`src/rtl/uart_tx_arbiter.sv`:
```
// Message-granular round-robin arbiter sharing the UART TX FIFO write port
// between NUM_REQ byte producers, with a hold timeout for stalled owners.
`timescale 1ns/1ps

module uart_tx_arbiter #(
    parameter int NUM_REQ      = 2,
    parameter int HOLD_TIMEOUT = 1024
) (
    input  logic                   clk,
    input  logic                   rst,
    input  logic [NUM_REQ-1:0]     req_valid,
    input  logic [8*NUM_REQ-1:0]   req_data,
    input  logic [NUM_REQ-1:0]     req_last,
    output logic [NUM_REQ-1:0]     req_ready,
    input  logic                   fifo_full,
    output logic                   uart_fifo_write_en,
    output logic [7:0]             uart_fifo_data,
    output logic                   grant_valid,
    output logic [2:0]             grant_id,
    output logic                   timeout_pulse,
    output logic [15:0]            tx_count
);

    localparam int HW = ($clog2(HOLD_TIMEOUT + 1) < 1) ? 1 : $clog2(HOLD_TIMEOUT + 1);
    localparam logic [HW-1:0] HOLD_LAST = HW'(HOLD_TIMEOUT - 1);

    typedef enum logic {IDLE, LOCKED} state_t;

    state_t          state, state_nxt;
    logic [2:0]      owner, rr_last, pick;
    logic [HW-1:0]   hold_cnt;
    logic [7:0]      valid8, last8;
    logic [63:0]     data64;
    logic            own_valid, own_last, xfer, timeout_fire;
    logic [7:0]      own_data;

    // First valid requester after rr_last, wrapping at NUM_REQ.
    function automatic logic [2:0] rr_pick(input logic [7:0] valid, input logic [2:0] last);
        logic [2:0] sel;
        logic [2:0] cand;
        logic       found;
        sel   = '0;
        found = 1'b0;
        for (int k = 1; k <= NUM_REQ; k++) begin
            cand = 3'((int'(last) + k) % NUM_REQ);
            if (!found && valid[cand]) begin
                sel   = cand;
                found = 1'b1;
            end
        end
        return sel;
    endfunction

    assign valid8    = 8'(req_valid);
    assign last8     = 8'(req_last);
    assign data64    = 64'(req_data);
    assign pick      = rr_pick(valid8, rr_last);
    assign own_valid = valid8[owner];
    assign own_last  = last8[owner];
    assign own_data  = data64[{owner, 3'b000} +: 8];
    assign xfer      = (state == LOCKED) && own_valid && !fifo_full;

    // Backpressure (owner valid, FIFO full) never counts toward the timeout.
    assign timeout_fire = (HOLD_TIMEOUT != 0) && (state == LOCKED) && !own_valid
                          && (hold_cnt == HOLD_LAST);

    always_ff @(posedge clk or negedge rst) begin
        if (!rst) begin
            state <= IDLE;
        end else begin
            state <= state_nxt;
        end
    end

    always_comb begin
        state_nxt = state;
        case (state)
            IDLE:    if (|req_valid) state_nxt = LOCKED;
            LOCKED:  if ((xfer && own_last) || timeout_fire) state_nxt = IDLE;
            default: state_nxt = IDLE;
        endcase
    end

    always_comb begin
        req_ready          = '0;
        grant_valid        = 1'b0;
        grant_id           = 3'd0;
        uart_fifo_write_en = 1'b0;
        uart_fifo_data     = 8'd0;
        if (state == LOCKED) begin
            grant_valid        = 1'b1;
            grant_id           = owner;
            uart_fifo_write_en = xfer;
            uart_fifo_data     = own_data;
            for (int i = 0; i < NUM_REQ; i++) begin
                req_ready[i] = (owner == 3'(i)) && own_valid && !fifo_full;
            end
        end
    end

    always_ff @(posedge clk or negedge rst) begin
        if (!rst) begin
            owner         <= 3'd0;
            rr_last       <= 3'(NUM_REQ - 1);
            hold_cnt      <= '0;
            tx_count      <= 16'd0;
            timeout_pulse <= 1'b0;
        end else begin
            timeout_pulse <= timeout_fire;
            if (xfer) tx_count <= tx_count + 16'd1;
            if (state == IDLE) begin
                if (|req_valid) begin
                    owner    <= pick;
                    hold_cnt <= '0;
                end
            end else if (xfer) begin
                hold_cnt <= '0;
                if (own_last) rr_last <= owner;
            end else if (!own_valid) begin
                if (timeout_fire) begin
                    rr_last  <= owner;
                    hold_cnt <= '0;
                end else begin
                    hold_cnt <= hold_cnt + HW'(1);
                end
            end
        end
    end

endmodule

```
`config.mk`:
```
export PLATFORM = asap7
export DESIGN_NAME = uart_tx_arbiter
export DESIGN_NICKNAME = d
export VERILOG_FILES = /design/src/rtl/uart_tx_arbiter.sv
export SDC_FILE = /design/constraint.sdc
export NUM_CORES = 1
export LEC_CHECK = 0
export BUFFER_PORTS_ARGS = -buffer_cell BUFx3_ASAP7_75t_R
export CORE_AREA = 1.5 1.5 10.1 11.1
export CORNER = TC
export CTS_CLUSTER_DIAMETER = 15
export DETAILED_ROUTE_END_ITERATION = 12
export DIE_AREA = 0 0 11.6 12.6
export HOLD_SLACK_MARGIN = 3.0
export MAX_ROUTING_LAYER = M5
export PLACE_DENSITY_LB_ADDON = 0.12
export SLEW_MARGIN = 20
export SYNTH_ARGS = -nofsm -noshare
export SYNTH_HDL_FRONTEND = slang
export SYNTH_SLANG_ARGS = --single-unit
```
`constraint.sdc`:
```
# times in ps, capacitances in fF
create_clock -name clk -period 371 [get_ports clk]
set_input_delay 0 -clock clk [delete_from_list [all_inputs] [get_ports clk]]
set_output_delay 0 -clock clk [all_outputs]
set_load 1 [all_outputs]
```
; ---- Word-level counts from Yosys, hierarchy flattened
; Cells that the tools add are included.
[totals]
elab_cells = 71
reg_bits = 33
inputBits = 23
[classes]
reduce_logical = 21
n_addsub = 4
bitwise = 3
muxes = 28
n_eq_ne = 5
magnitude_cmp = 3
n_shift = 1
[op_table]
columns = operator, n
row1 = 64-bit by 7-bit indexed part select with 8-bit output, 1
row2 = 11-bit two-way mux, 5
row3 = 16-bit by 1-bit adder with 16-bit output (second input constant), 1
row4 = 1-bit two-way mux, 13
row5 = 3-bit by 4-bit < comparator with 1-bit output (second input constant), 3
row6 = 11-bit by 1-bit adder with 11-bit output (second input constant), 1
row7 = 11-bit by 10-bit == test with 1-bit output (second input constant), 1
row8 = 1-bit logical AND, 10
row9 = 3-bit two-way mux, 3
row10 = 8-bit two-way mux, 1
row11 = 1-bit binary-select mux with 3-bit select, 2
row12 = 1-bit binary-select mux with 2-bit select, 2
row13 = 2-bit AND reduction, 2
row14 = 4-bit AND reduction, 1
row15 = 2-bit nonzero test, 2
row16 = 3-bit by 1-bit == test with 1-bit output (second input constant), 1
row17 = 1-bit zero test, 3
row18 = 3-bit zero test, 1
row19 = 3-bit by 2-bit != test with 1-bit output (second input constant), 1
row20 = 1-bit adder (second input constant), 2
row21 = 1-bit bitwise AND (first input constant), 2
row22 = 2-bit two-way mux, 1
row23 = 2-bit by 1-bit != test with 1-bit output (second input constant), 1
row24 = 2-bit != test (second input constant), 1
row25 = 4 further kinds, 4

; ---- Longest topological paths before layout
; Gate-level depths: netlist of run 1.
[depth]
ltp_word = 9
mapped_depth = 7

; ---- Worst setup path after synthesis of run 1
; No wires, ideal clock.
[synth_timing]
path_type = register to register
from = register owner[0]
to = register tx_count[11]
setup_slack_ps = 101.0
t_arrival_ps = 245.0
stages_incl_launch_ff = 7
period_less_slack_ps = 270.0
path_cell_list = DFFASRHQNx1 INVx1 AOI21x1 OR4x1 BUFx6f OR4x1 XNOR2x1
[synth_between]
elab_chain_cells = 4
[synth_lines]
columns = element, line_no
row1 = "start, declared", 30  ; logic [2:0] owner, rr_last, pick;
row2 = "start signal, assigned", 113  ; owner <= pick;
row3 = 1-bit binary-select mux with 3-bit select, 58  ; assign own_valid = valid8[owner];
row4 = 1-bit two-way mux (not written as such), 58
row5 = 1-bit logical AND (2 in series), 61  ; assign xfer = (state == LOCKED) && own_valid && !fifo_full;
row6 = "end signal, assigned", 110  ; if (xfer) tx_count <= tx_count + 16'd1;
row7 = "end, declared", 21  ; output logic [15:0] tx_count
; Every way passes these cells. The select of a mux whose other input is x is not followed.
; A chain may end at the register's enable or synchronous reset.

; ---- Worst setup path after layout of run 1
[layout_timing]
from = register owner[0]
to = register tx_count[14]
; Same word-level chain as after synthesis.

==> flow_summary_export.csv, run 1 <==
group,metric,value,unit
run_status,status,"complete, no violations",
critical_path,r2r_cells,5,
critical_path,rrSetupSlack,50,ps
flow_run,maxCapViolCount,0,
timing,worst_pin_slew,140,ps
floorplanning,die_height,12.6,um
drt,dr_wl_m3,246,um
critical_path,crit_required,408,ps
clock_network,hold_buffers,8,
global_routing,grt_max_degree,32,
power,peakVddDrop,1.95,mV
drt,dr_wl_m4,41,um
power,total_power,0.000394,W
timing,post-route-period-util,0.867,
finish,final_cell_mix,"BUFx3, DFFASRHQNx1, TIEHIx1",
timing,max_freq,3110,MHz
clock_network,tritoncts,"done",
timing,maxSlewHeadroom,0.564,
critical_path,critPathMaxFanout,12,
clock_network,htreeDepth,2,
clock_network,cts-resized-gates,0,
drt,m2Wirelength,229,um
drt,drt_wl_total,559,um
finish,register_area,11.8,sq um
clock_network,clkLatencyLatePin,50,ps
timing,hold_viol,0,
synthesis,synth_seq_cells,31,
timing,fin_skew,4.03,ps
drt,drt_iter0_drc,22,
critical_path,start_kind,"flop",
placed_design,gp_congestion,0.545,
floorplanning,core,81.1,sq um
finish,diodes,0,
global_routing,grt_use_total,0.0628,
global_routing,grt_overflow,0,
clock_network,clockBufferDepth,2,
drt,ant_nets,0,
clock_network,root_buffer,"BUFx2",
floorplanning,placementRows,35,
clock_network,numClockSinks,31,
synthesis,synth.distinct_cells,31,
synthesis,synth_top_cell_by_area,"DFFASRHQNx1",
timing,min_period,321,ps
synthesis,syn_avg_cell_area,0.141,sq um
timing,finalSetupTns,0,ps
floorplanning,die_w,11.6,um
finish,fill_cells,486,
drt,route.detailed.drc,0,
finish,fin_nets,309,
finish,multiInputGateArea,13.7,sq um
hold_path,worstHoldPathType,"in2reg",
drt,viasPerCell,5.65,
critical_path,arrival,358,ps
clock_network,cts_buffers,5,
drt,vias,2018,
power,p_leak,27.1,nW
global_routing,grt_pass1_wl,927,um
placed_design,dp.cells,341,
placed_design,io_buffers,52,
power,power_density,10900,mW/mm^2
finish,final_core_util,0.445,
timing,slew_violations,0,
synthesis,synth_cells,194,
synthesis,synth_area,27.4,sq um
synthesis,synth_seq_area_share,0.429,
synthesis,synth_area_leaders,"DFFASRHQNx1, AND2x2, XNOR2x2",
floorplanning,start_util,0.338,
finish,drive_above_1_share,0.415,
hold_path,hold_depth,5,
critical_path,worstSetupPathType,"reg2reg",
finish,layout_commonest_cell,"BUFx3",
finish,area_growth,31.9,%
critical_path,cp-end-kind,"flop",
finish,final_cells,357,
placed_design,hpwl,433,um
global_routing,grt_pass1_vias,1942,
drt,first_pass_iters,2,
floorplanning,ioPinCount,55,
synthesis,synth_top_area_share,0.429,
drt,wl_per_cell,1.57,um
clock_network,cts.reportedPaths.clkPinSlew,28,ps
timing,rsz0062_at_grt,"false",
clock_network,cts_setup_buffers,0,
timing,setup_violations,0,
floorplanning,die-area,146,sq um
synthesis,yosysWarnings,1,
## power by group
group	switching (W)	internal, W
clock	0.0000329	0.0000302
sequential	0.0000288	0.000102
combinational	0.0000848	0.000116
## path summary, 6_finish.rpt
check | startpoint | endpoint
max | owner[0]$_DFFE_PN0P_ | tx_count[14]$_DFFE_PN0P_
min | fifo_full | rr_last[0]$_DFFE_PN1P_
max reg2reg | owner[0]$_DFFE_PN0P_ | tx_count[14]$_DFFE_PN0P_
min reg2reg | rr_last[0]$_DFFE_PN1P_ | rr_last[0]$_DFFE_PN1P_
max in group asynchronous | rst | rr_last[0]$_DFFE_PN1P_
min in group asynchronous | rst | tx_count[0]$_DFFE_PN0P_
## layout make-up
type	instances	share of cell area
repair buffers	62	0.147
well taps	70	0.0565
inverters	27	0.0331
clock buffers	8	0.0198
multi-input cells	126	0.379
tie cells	33	0.0399
flip-flops and latches	31	0.325
## cell usage after synthesis (all sizes together)
master,count
NOR2,11
NAND3,1
AO21,13
NAND2,3
OR2,3
AO32,1
TIELO,1
TIEHI,1
AND5,1
OAI21,7
OA21,3
AND2,28
AND3,4
BUF,8
AND4,1
AOI21,4
OR4,9
OR5,4
AO221,3
OR3,10
XNOR2,13
OA211,3
DFFASRHQN,31
OA31,1
AOI211,3
INV,27
## metal layers
| metal | vias to the layer above | track usage | part of all wire |
|---|---|---|---|
| M3 | 90 | 0.0852 | 0.44 |
| M1 | 789 | - | - |
| M7 | - | - | 0 |
| M6 | 0 | - | 0 |
| M5 | 0 | 0.0244 | 0.072 |
| M4 | 36 | 0.0201 | 0.073 |
| M2 | 1103 | 0.109 | 0.41 |
## through the flow
| step | setup slack [ps] | hold slack (ps) | cell area (sq um) |
|---|---|---|---|
| 2_1_floorplan | 101 | -26.7 | 28.8 |
| 5_1_grt | 38.0 | 3.16 | 36.1 |
| 3_3_place_gp | 52.6 | 17.9 | 34.8 |
| 6_report | 49.5 | 5.50 | 36.1 |
| 3_5_place_dp | 51.5 | 17.8 | 34.8 |
| 4_1_cts | 48.7 | 3.55 | 36.1 |
## state kept, by name, summed over array words and instances (netlist names)
signal / flops
hold_cnt: 11
state: 1
owner: 1
timeout_pulse: 1
rr_last: 1
tx_count: 16
## cell families after synthesis
| kind of cell | Yosys count | share of synthesized area |
|---|---|---|
| AND/OR/NAND/NOR | 75 | 0.261 |
| buffers and inverters | 35 | 0.0681 |
| flip-flops | 31 | 0.429 |
| other | 2 | 0.00319 |
| XOR/XNOR | 13 | 0.0788 |
| AO/OA/AOI/OAI | 38 | 0.160 |
## critical path, cell delays in order, from the launching register on
cell and delay [ps]:
DFFASRHQNx1 86, INVx1 26, AOI21x1 31, OR4x1 76
OR5x1 57, XNOR2x2 30
Note: power is estimated with default switching activity, not from simulation.
==> run 2, diff against run 1 <==
--- a/config.mk
+++ b/config.mk
@@ -6,11 +6,12 @@
 export NUM_CORES = 1
 export LEC_CHECK = 0
 export BUFFER_PORTS_ARGS = -buffer_cell BUFx3_ASAP7_75t_R
-export CORE_AREA = 1.5 1.5 10.1 11.1
+export CORE_AREA = 1 1 9.6 10.6
 export CORNER = TC
+export CTS_BUF_LIST = BUFx4_ASAP7_75t_R
 export CTS_CLUSTER_DIAMETER = 15
 export DETAILED_ROUTE_END_ITERATION = 12
-export DIE_AREA = 0 0 11.6 12.6
+export DIE_AREA = 0 0 10.6 11.6
 export HOLD_SLACK_MARGIN = 3.0
 export MAX_ROUTING_LAYER = M5
 export PLACE_DENSITY_LB_ADDON = 0.12
==> flow_summary_export.csv, run 2 (synthesis gave the netlist of run 1 again) <==
group,metric,value,unit
drt,first_pass_iters,2,
hold_path,hold_end,"rr_last[0]$_DFFE_PN1P_",
critical_path,critPathMaxFanout,12,
finish,largest_register_ffs,16,
finish,diodes,0,
clock_network,clkLatencyLatePin,54,ps
finish,fill_cells,453,
drt,drt_iter0_drc,30,
global_routing,grt_overflow,0,
timing,finalSetupTns,0,ps
timing,slew_violations,0,
floorplanning,start_util,0.340,
clock_network,root_buffer,"BUFx4",
finish,final_cell_mix,"BUFx3, DFFASRHQNx1, TIEHIx1",
floorplanning,core,80.6,sq um
critical_path,rrSetupSlack,66,ps
clock_network,cts_setup_buffers,0,
finish,drive_above_1_share,0.411,
critical_path,worstSetupPathType,"reg2reg",
drt,viasPerCell,5.60,
critical_path,arrival,342,ps
floorplanning,die_w,10.6,um
flow_run,maxCapViolCount,0,
timing,hold_viol,0,
floorplanning,die-area,123,sq um
timing,setup_violations,0,
timing,whs,5.29,ps
floorplanning,ioPinCount,55,
clock_network,clockBufferDepth,2,
global_routing,grt_pass1_wl,883,um
finish,largestRegisters,"tx_count x16, hold_cnt x11",
finish,area_growth,31.6,%
power,power_density,11000,mW/mm^2
drt,ant_nets,0,
placed_design,dpl_cell_area,34.8,sq um
timing,min_period,305,ps
global_routing,grt_max_degree,32,
timing,maxSlewHeadroom,0.563,
drt,wl_per_cell,1.50,um
finish,stdcell_area,36.0,sq um
drt,vias,1987,
hold_path,worstHoldPathType,"in2reg",
timing,fin_skew,2.91,ps
clock_network,numClockSinks,31,
clock_network,hold_buffers,7,
critical_path,critPathLaunch,"state$_DFF_PN0_",
finish,fin_nets,308,
power,p_leak,27.1,nW
floorplanning,die_height,11.6,um
timing,rsz0062_at_grt,"false",
clock_network,cts_buffers,5,
clock_network,tritoncts,"done",
timing,max_freq,3280,MHz
clock_network,cts-resized-gates,0,
placed_design,hpwl,411,um
drt,route.detailed.drc,0,
hold_path,hold_depth,5,
run_status,status,"complete, no violations",
finish,top_register,"tx_count",
global_routing,grt_use_total,0.0722,
clock_network,cts.reportedPaths.clkPinSlew,20,ps
critical_path,rr_startpoint,"state$_DFF_PN0_",
placed_design,io_buffers,52,
timing,worst_pin_slew,140,ps
global_routing,grt_pass1_vias,2001,
critical_path,cp-end-kind,"flop",
clock_network,htreeDepth,2,
critical_path,start_kind,"flop",
drt,drt_wl_total,534,um
placed_design,gp_congestion,0.549,
timing,post-route-period-util,0.822,
finish,layout_commonest_cell,"BUFx3",
power,total_power,0.000395,W
floorplanning,placementRows,35,
critical_path,r2r_end,"tx_count[14]$_DFFE_PN0P_",
critical_path,crit_required,408,ps
hold_path,min_from,"req_last[1]",
power,peakVddDrop,2.79,mV
critical_path,r2r_cells,4,
run 2: stage by stage:
| stage | std cells | util | setup slack, ps |
|---|---|---|---|
| 6_report | 355 | 0.447 | 65.9 |
| 3_3_place_gp | 341 | 0.432 | 75.1 |
| 4_1_cts | 355 | 0.447 | 64.5 |
| 3_5_place_dp | 341 | 0.432 | 68.6 |
| 5_1_grt | 355 | 0.447 | 57.8 |
| 2_1_floorplan | 225 | - | 101 |
run 2: how the worst max path moves through the flow:
stage	cells after the start	slack [ps]	end
finish	4	66	tx_count[14]$_DFFE_PN0P_
global route	4	58	tx_count[14]$_DFFE_PN0P_
CTS	4	64	tx_count[14]$_DFFE_PN0P_
detailed placement	4	69	tx_count[14]$_DFFE_PN0P_
global placement	4	75	tx_count[14]$_DFFE_PN0P_
floorplan	6	101	tx_count[11]$_DFFE_PN0P_
run 2: routing by layer:
layer	GRT usage	vias to the layer above	wire [um]
M1	-	787	-
M2	0.109	1067	197
M3	0.109	90	260
M4	0.0205	43	34
M5	0.0337	0	42
M6	-	0	0
M7	-	-	0
run 2: area by class of cell:
cell class,instances,area [sq um],area share
Timing Repair Buffer,61,5.23,0.145
Sequential cell,31,11.8,0.326
Multi-Input combinational cell,126,13.7,0.380
Inverter,27,1.20,0.0332
Tap cell,70,2.04,0.0566
Tie cell,33,1.44,0.0400
Clock inverter,1,0.0729,0.00202
Clock buffer,6,0.612,0.0170
run 2: critical path, stage by stage (launching register included):
cell	delay, ps
DFFASRHQNx1	90
OR2x2	38
OR4x1	71
OR5x1	57
XNOR2x2	30
run 2: power breakdown:
group / total [W] / switching [W] / internal [W]
registers: 0.000129 / 0.0000263 / 0.000103
logic: 0.000203 / 0.0000876 / 0.000115
clock network: 0.0000629 / 0.0000327 / 0.0000302
total: 0.000395 / 0.000147 / 0.000248
==> run 3, diff against run 2 <==
==> constraint.sdc (replaced) <==
# times in ps, capacitances in fF
create_clock -name clk -period 270 [get_ports clk]
set_input_delay 0 -clock clk [delete_from_list [all_inputs] [get_ports clk]]
set_output_delay 0 -clock clk [all_outputs]
set_load 1 [all_outputs]
==> flow_summary_export.csv, run 3 (synthesis gave the netlist of run 1 again) <==
group,metric,value,unit
clock_network,cts_buffers,5,
critical_path,start_kind,"flop",
global_routing,grt_overflow,0,
drt,vias,2122,
hold_path,worstHoldPathType,"in2reg",
timing,hold_viol,0,
critical_path,crit_required,307,ps
floorplanning,die_height,11.6,um
drt,first_pass_iters,2,
drt,route.detailed.drc,0,
critical_path,path_delay_family,"simple AND/OR/NAND/NOR gates",
critical_path,crit_chain,"INVx1, AOI21x1, OR4x1, BUFx6f, OR5x1, XNOR2x2",
finish,final_cells,378,
timing,finalWorstSetupSlack,5.69,ps
drt,wl_per_cell,1.45,um
clock_network,clkLatencyLatePin,54,ps
finish,layout_commonest_cell,"BUFx3",
finish,final_cell_mix,"BUFx3, DFFASRHQNx1, TIEHIx1",
critical_path,r2r_cells,6,
critical_path,r2r_end,"tx_count[14]$_DFFE_PN0P_",
power,p_int,0.000385,W
finish,area_growth,39.3,%
finish,diodes,0,
drt,viasPerCell,5.61,
floorplanning,placementRows,35,
finish,drive_above_1_share,0.455,
power,p_leak,30.7,nW
finish,largestRegisters,"tx_count x16, hold_cnt x11",
placed_design,dpl_cell_area,36.9,sq um
critical_path,max_stage_delay,70,ps
drt,ant_nets,0,
timing,post-route-period-util,0.979,
hold_path,min_from,"req_last[1]",
finish,fin_nets,330,
finish,top_register,"tx_count",
power,peakVddDrop,2.87,mV
floorplanning,start_util,0.340,
clock_network,clockBufferDepth,2,
drt,drt_iter0_drc,49,
clock_network,root_buffer,"BUFx4",
floorplanning,die_w,10.6,um
timing,worst_pin_slew,139,ps
global_routing,grt_use_total,0.0749,
timing,fin_skew,3.18,ps
placed_design,hpwl,427,um
hold_path,hold_depth,5,
power,clockPowerShare,0.156,
floorplanning,ioPinCount,55,
power,switching_power,0.000211,W
drt,drt_wl_total,549,um
critical_path,rr_startpoint,"owner[0]$_DFFE_PN0P_",
clock_network,tritoncts,"done",
critical_path,rrSetupSlack,6,ps
finish,stdcell_area,38.2,sq um
critical_path,worstSetupPathType,"reg2reg",
timing,slew_violations,0,
finish,largest_register_ffs,16,
power,seqPwrFrac,0.268,
timing,rsz0062_at_grt,"true",
placed_design,gp_congestion,0.552,
timing,finalSetupTns,0,ps
critical_path,timing.critical_path.buf_inv,2,
global_routing,grt_max_degree,32,
power,switching_share,0.354,
flow_run,maxCapViolCount,0,
finish,final_core_util,0.473,
power,power_density,15600,mW/mm^2
critical_path,critPathMaxFanout,11,
timing,maxSlewHeadroom,0.564,
clock_network,numClockSinks,31,
run_status,status,"complete, no violations",
clock_network,htreeDepth,2,
global_routing,grt_pass1_wl,927,um
timing,min_period,264,ps
placed_design,io_buffers,52,
hold_path,hold_end,"rr_last[0]$_DFFE_PN1P_",
placed_design,dp.cells,363,
global_routing,grt_pass1_vias,2011,
critical_path,arrival,301,ps
placed_design,place_ws,8.32,ps
critical_path,cp-end-kind,"flop",
clock_network,cts-resized-gates,0,
floorplanning,die-area,123,sq um
power,combPwrFrac,0.576,
clock_network,cts.reportedPaths.clkPinSlew,20,ps
floorplanning,core,80.6,sq um
critical_path,slowest_stage,"DFFASRHQNx1",
timing,setup_violations,0,
timing,max_freq,3780,MHz
==> run 3: per-stage QoR <==
stage          power [W]  hold slack [ps]
3_5_place_dp    0.000501             16.4
2_1_floorplan   0.000368            -26.7
4_1_cts         0.000601             3.53
3_3_place_gp    0.000501             15.8
6_report        0.000596             3.50
5_1_grt         0.000622             4.86
==> run 3: timing repair <==
action / 4_1_cts / 5_1_grt
hold buffers: 7 / 0
hold endpoints to repair: 32 / 0
setup endpoints to repair: 0 / 3
setup buffers: 0 / 0
==> run 3: worst max path at each step <==
stage / endpoint / depth (start not counted) / startpoint / slack (ps)
2_1_floorplan: tx_count[11]$_DFFE_PN0P_ / 6 / owner[0]$_DFFE_PN0P_ / 0.03
3_3_place_gp: tx_count[14]$_DFFE_PN0P_ / 6 / owner[0]$_DFFE_PN0P_ / 9
3_5_place_dp: tx_count[14]$_DFFE_PN0P_ / 6 / owner[0]$_DFFE_PN0P_ / 8
4_1_cts: tx_count[14]$_DFFE_PN0P_ / 6 / owner[0]$_DFFE_PN0P_ / 4
5_1_grt: tx_count[14]$_DFFE_PN0P_ / 6 / owner[0]$_DFFE_PN0P_ / -4
6_report: tx_count[14]$_DFFE_PN0P_ / 6 / owner[0]$_DFFE_PN0P_ / 6
==> run 3: cell type report <==
cell class / count / area [sq um]
Fill cell: 463 / 42.5
Clock buffer: 7 / 0.714
Tie cell: 33 / 1.44
Timing Repair Buffer: 83 / 7.28
Tap cell: 70 / 2.04
Sequential cell: 31 / 11.8
Inverter: 27 / 1.20
Clock inverter: 1 / 0.0583
Multi-Input combinational cell: 126 / 13.7
==> run 3: worst min-delay path, stage by stage <==
cell and delay (ps):
BUFx3 13, AO21x1 18, AND3x1 18, NOR2x1 13, AOI21x1 10
==> run 3: metal layers <==
| layer | vias up | GRT usage | wire (um) |
|---|---|---|---|
| M1 | 830 | - | - |
| M7 | - | - | 0 |
| M3 | 94 | 0.108 | 258 |
| M4 | 44 | 0.0166 | 32 |
| M5 | 0 | 0.0290 | 40 |
| M2 | 1154 | 0.129 | 217 |
| M6 | 0 | - | 0 |
==> run 3: power groups by stage <==
| stage | logic [W] | clock network (W) | registers (W) |
|---|---|---|---|
| floorplan | 0.000194 | 0 | 0.000174 |
| global placement | 0.000338 | 0 | 0.000163 |
| detailed placement | 0.000338 | 0 | 0.000163 |
| CTS | 0.000346 | 0.0000950 | 0.000160 |
| global route | 0.000361 | 0.0000987 | 0.000162 |
| finish | 0.000343 | 0.0000931 | 0.000160 |
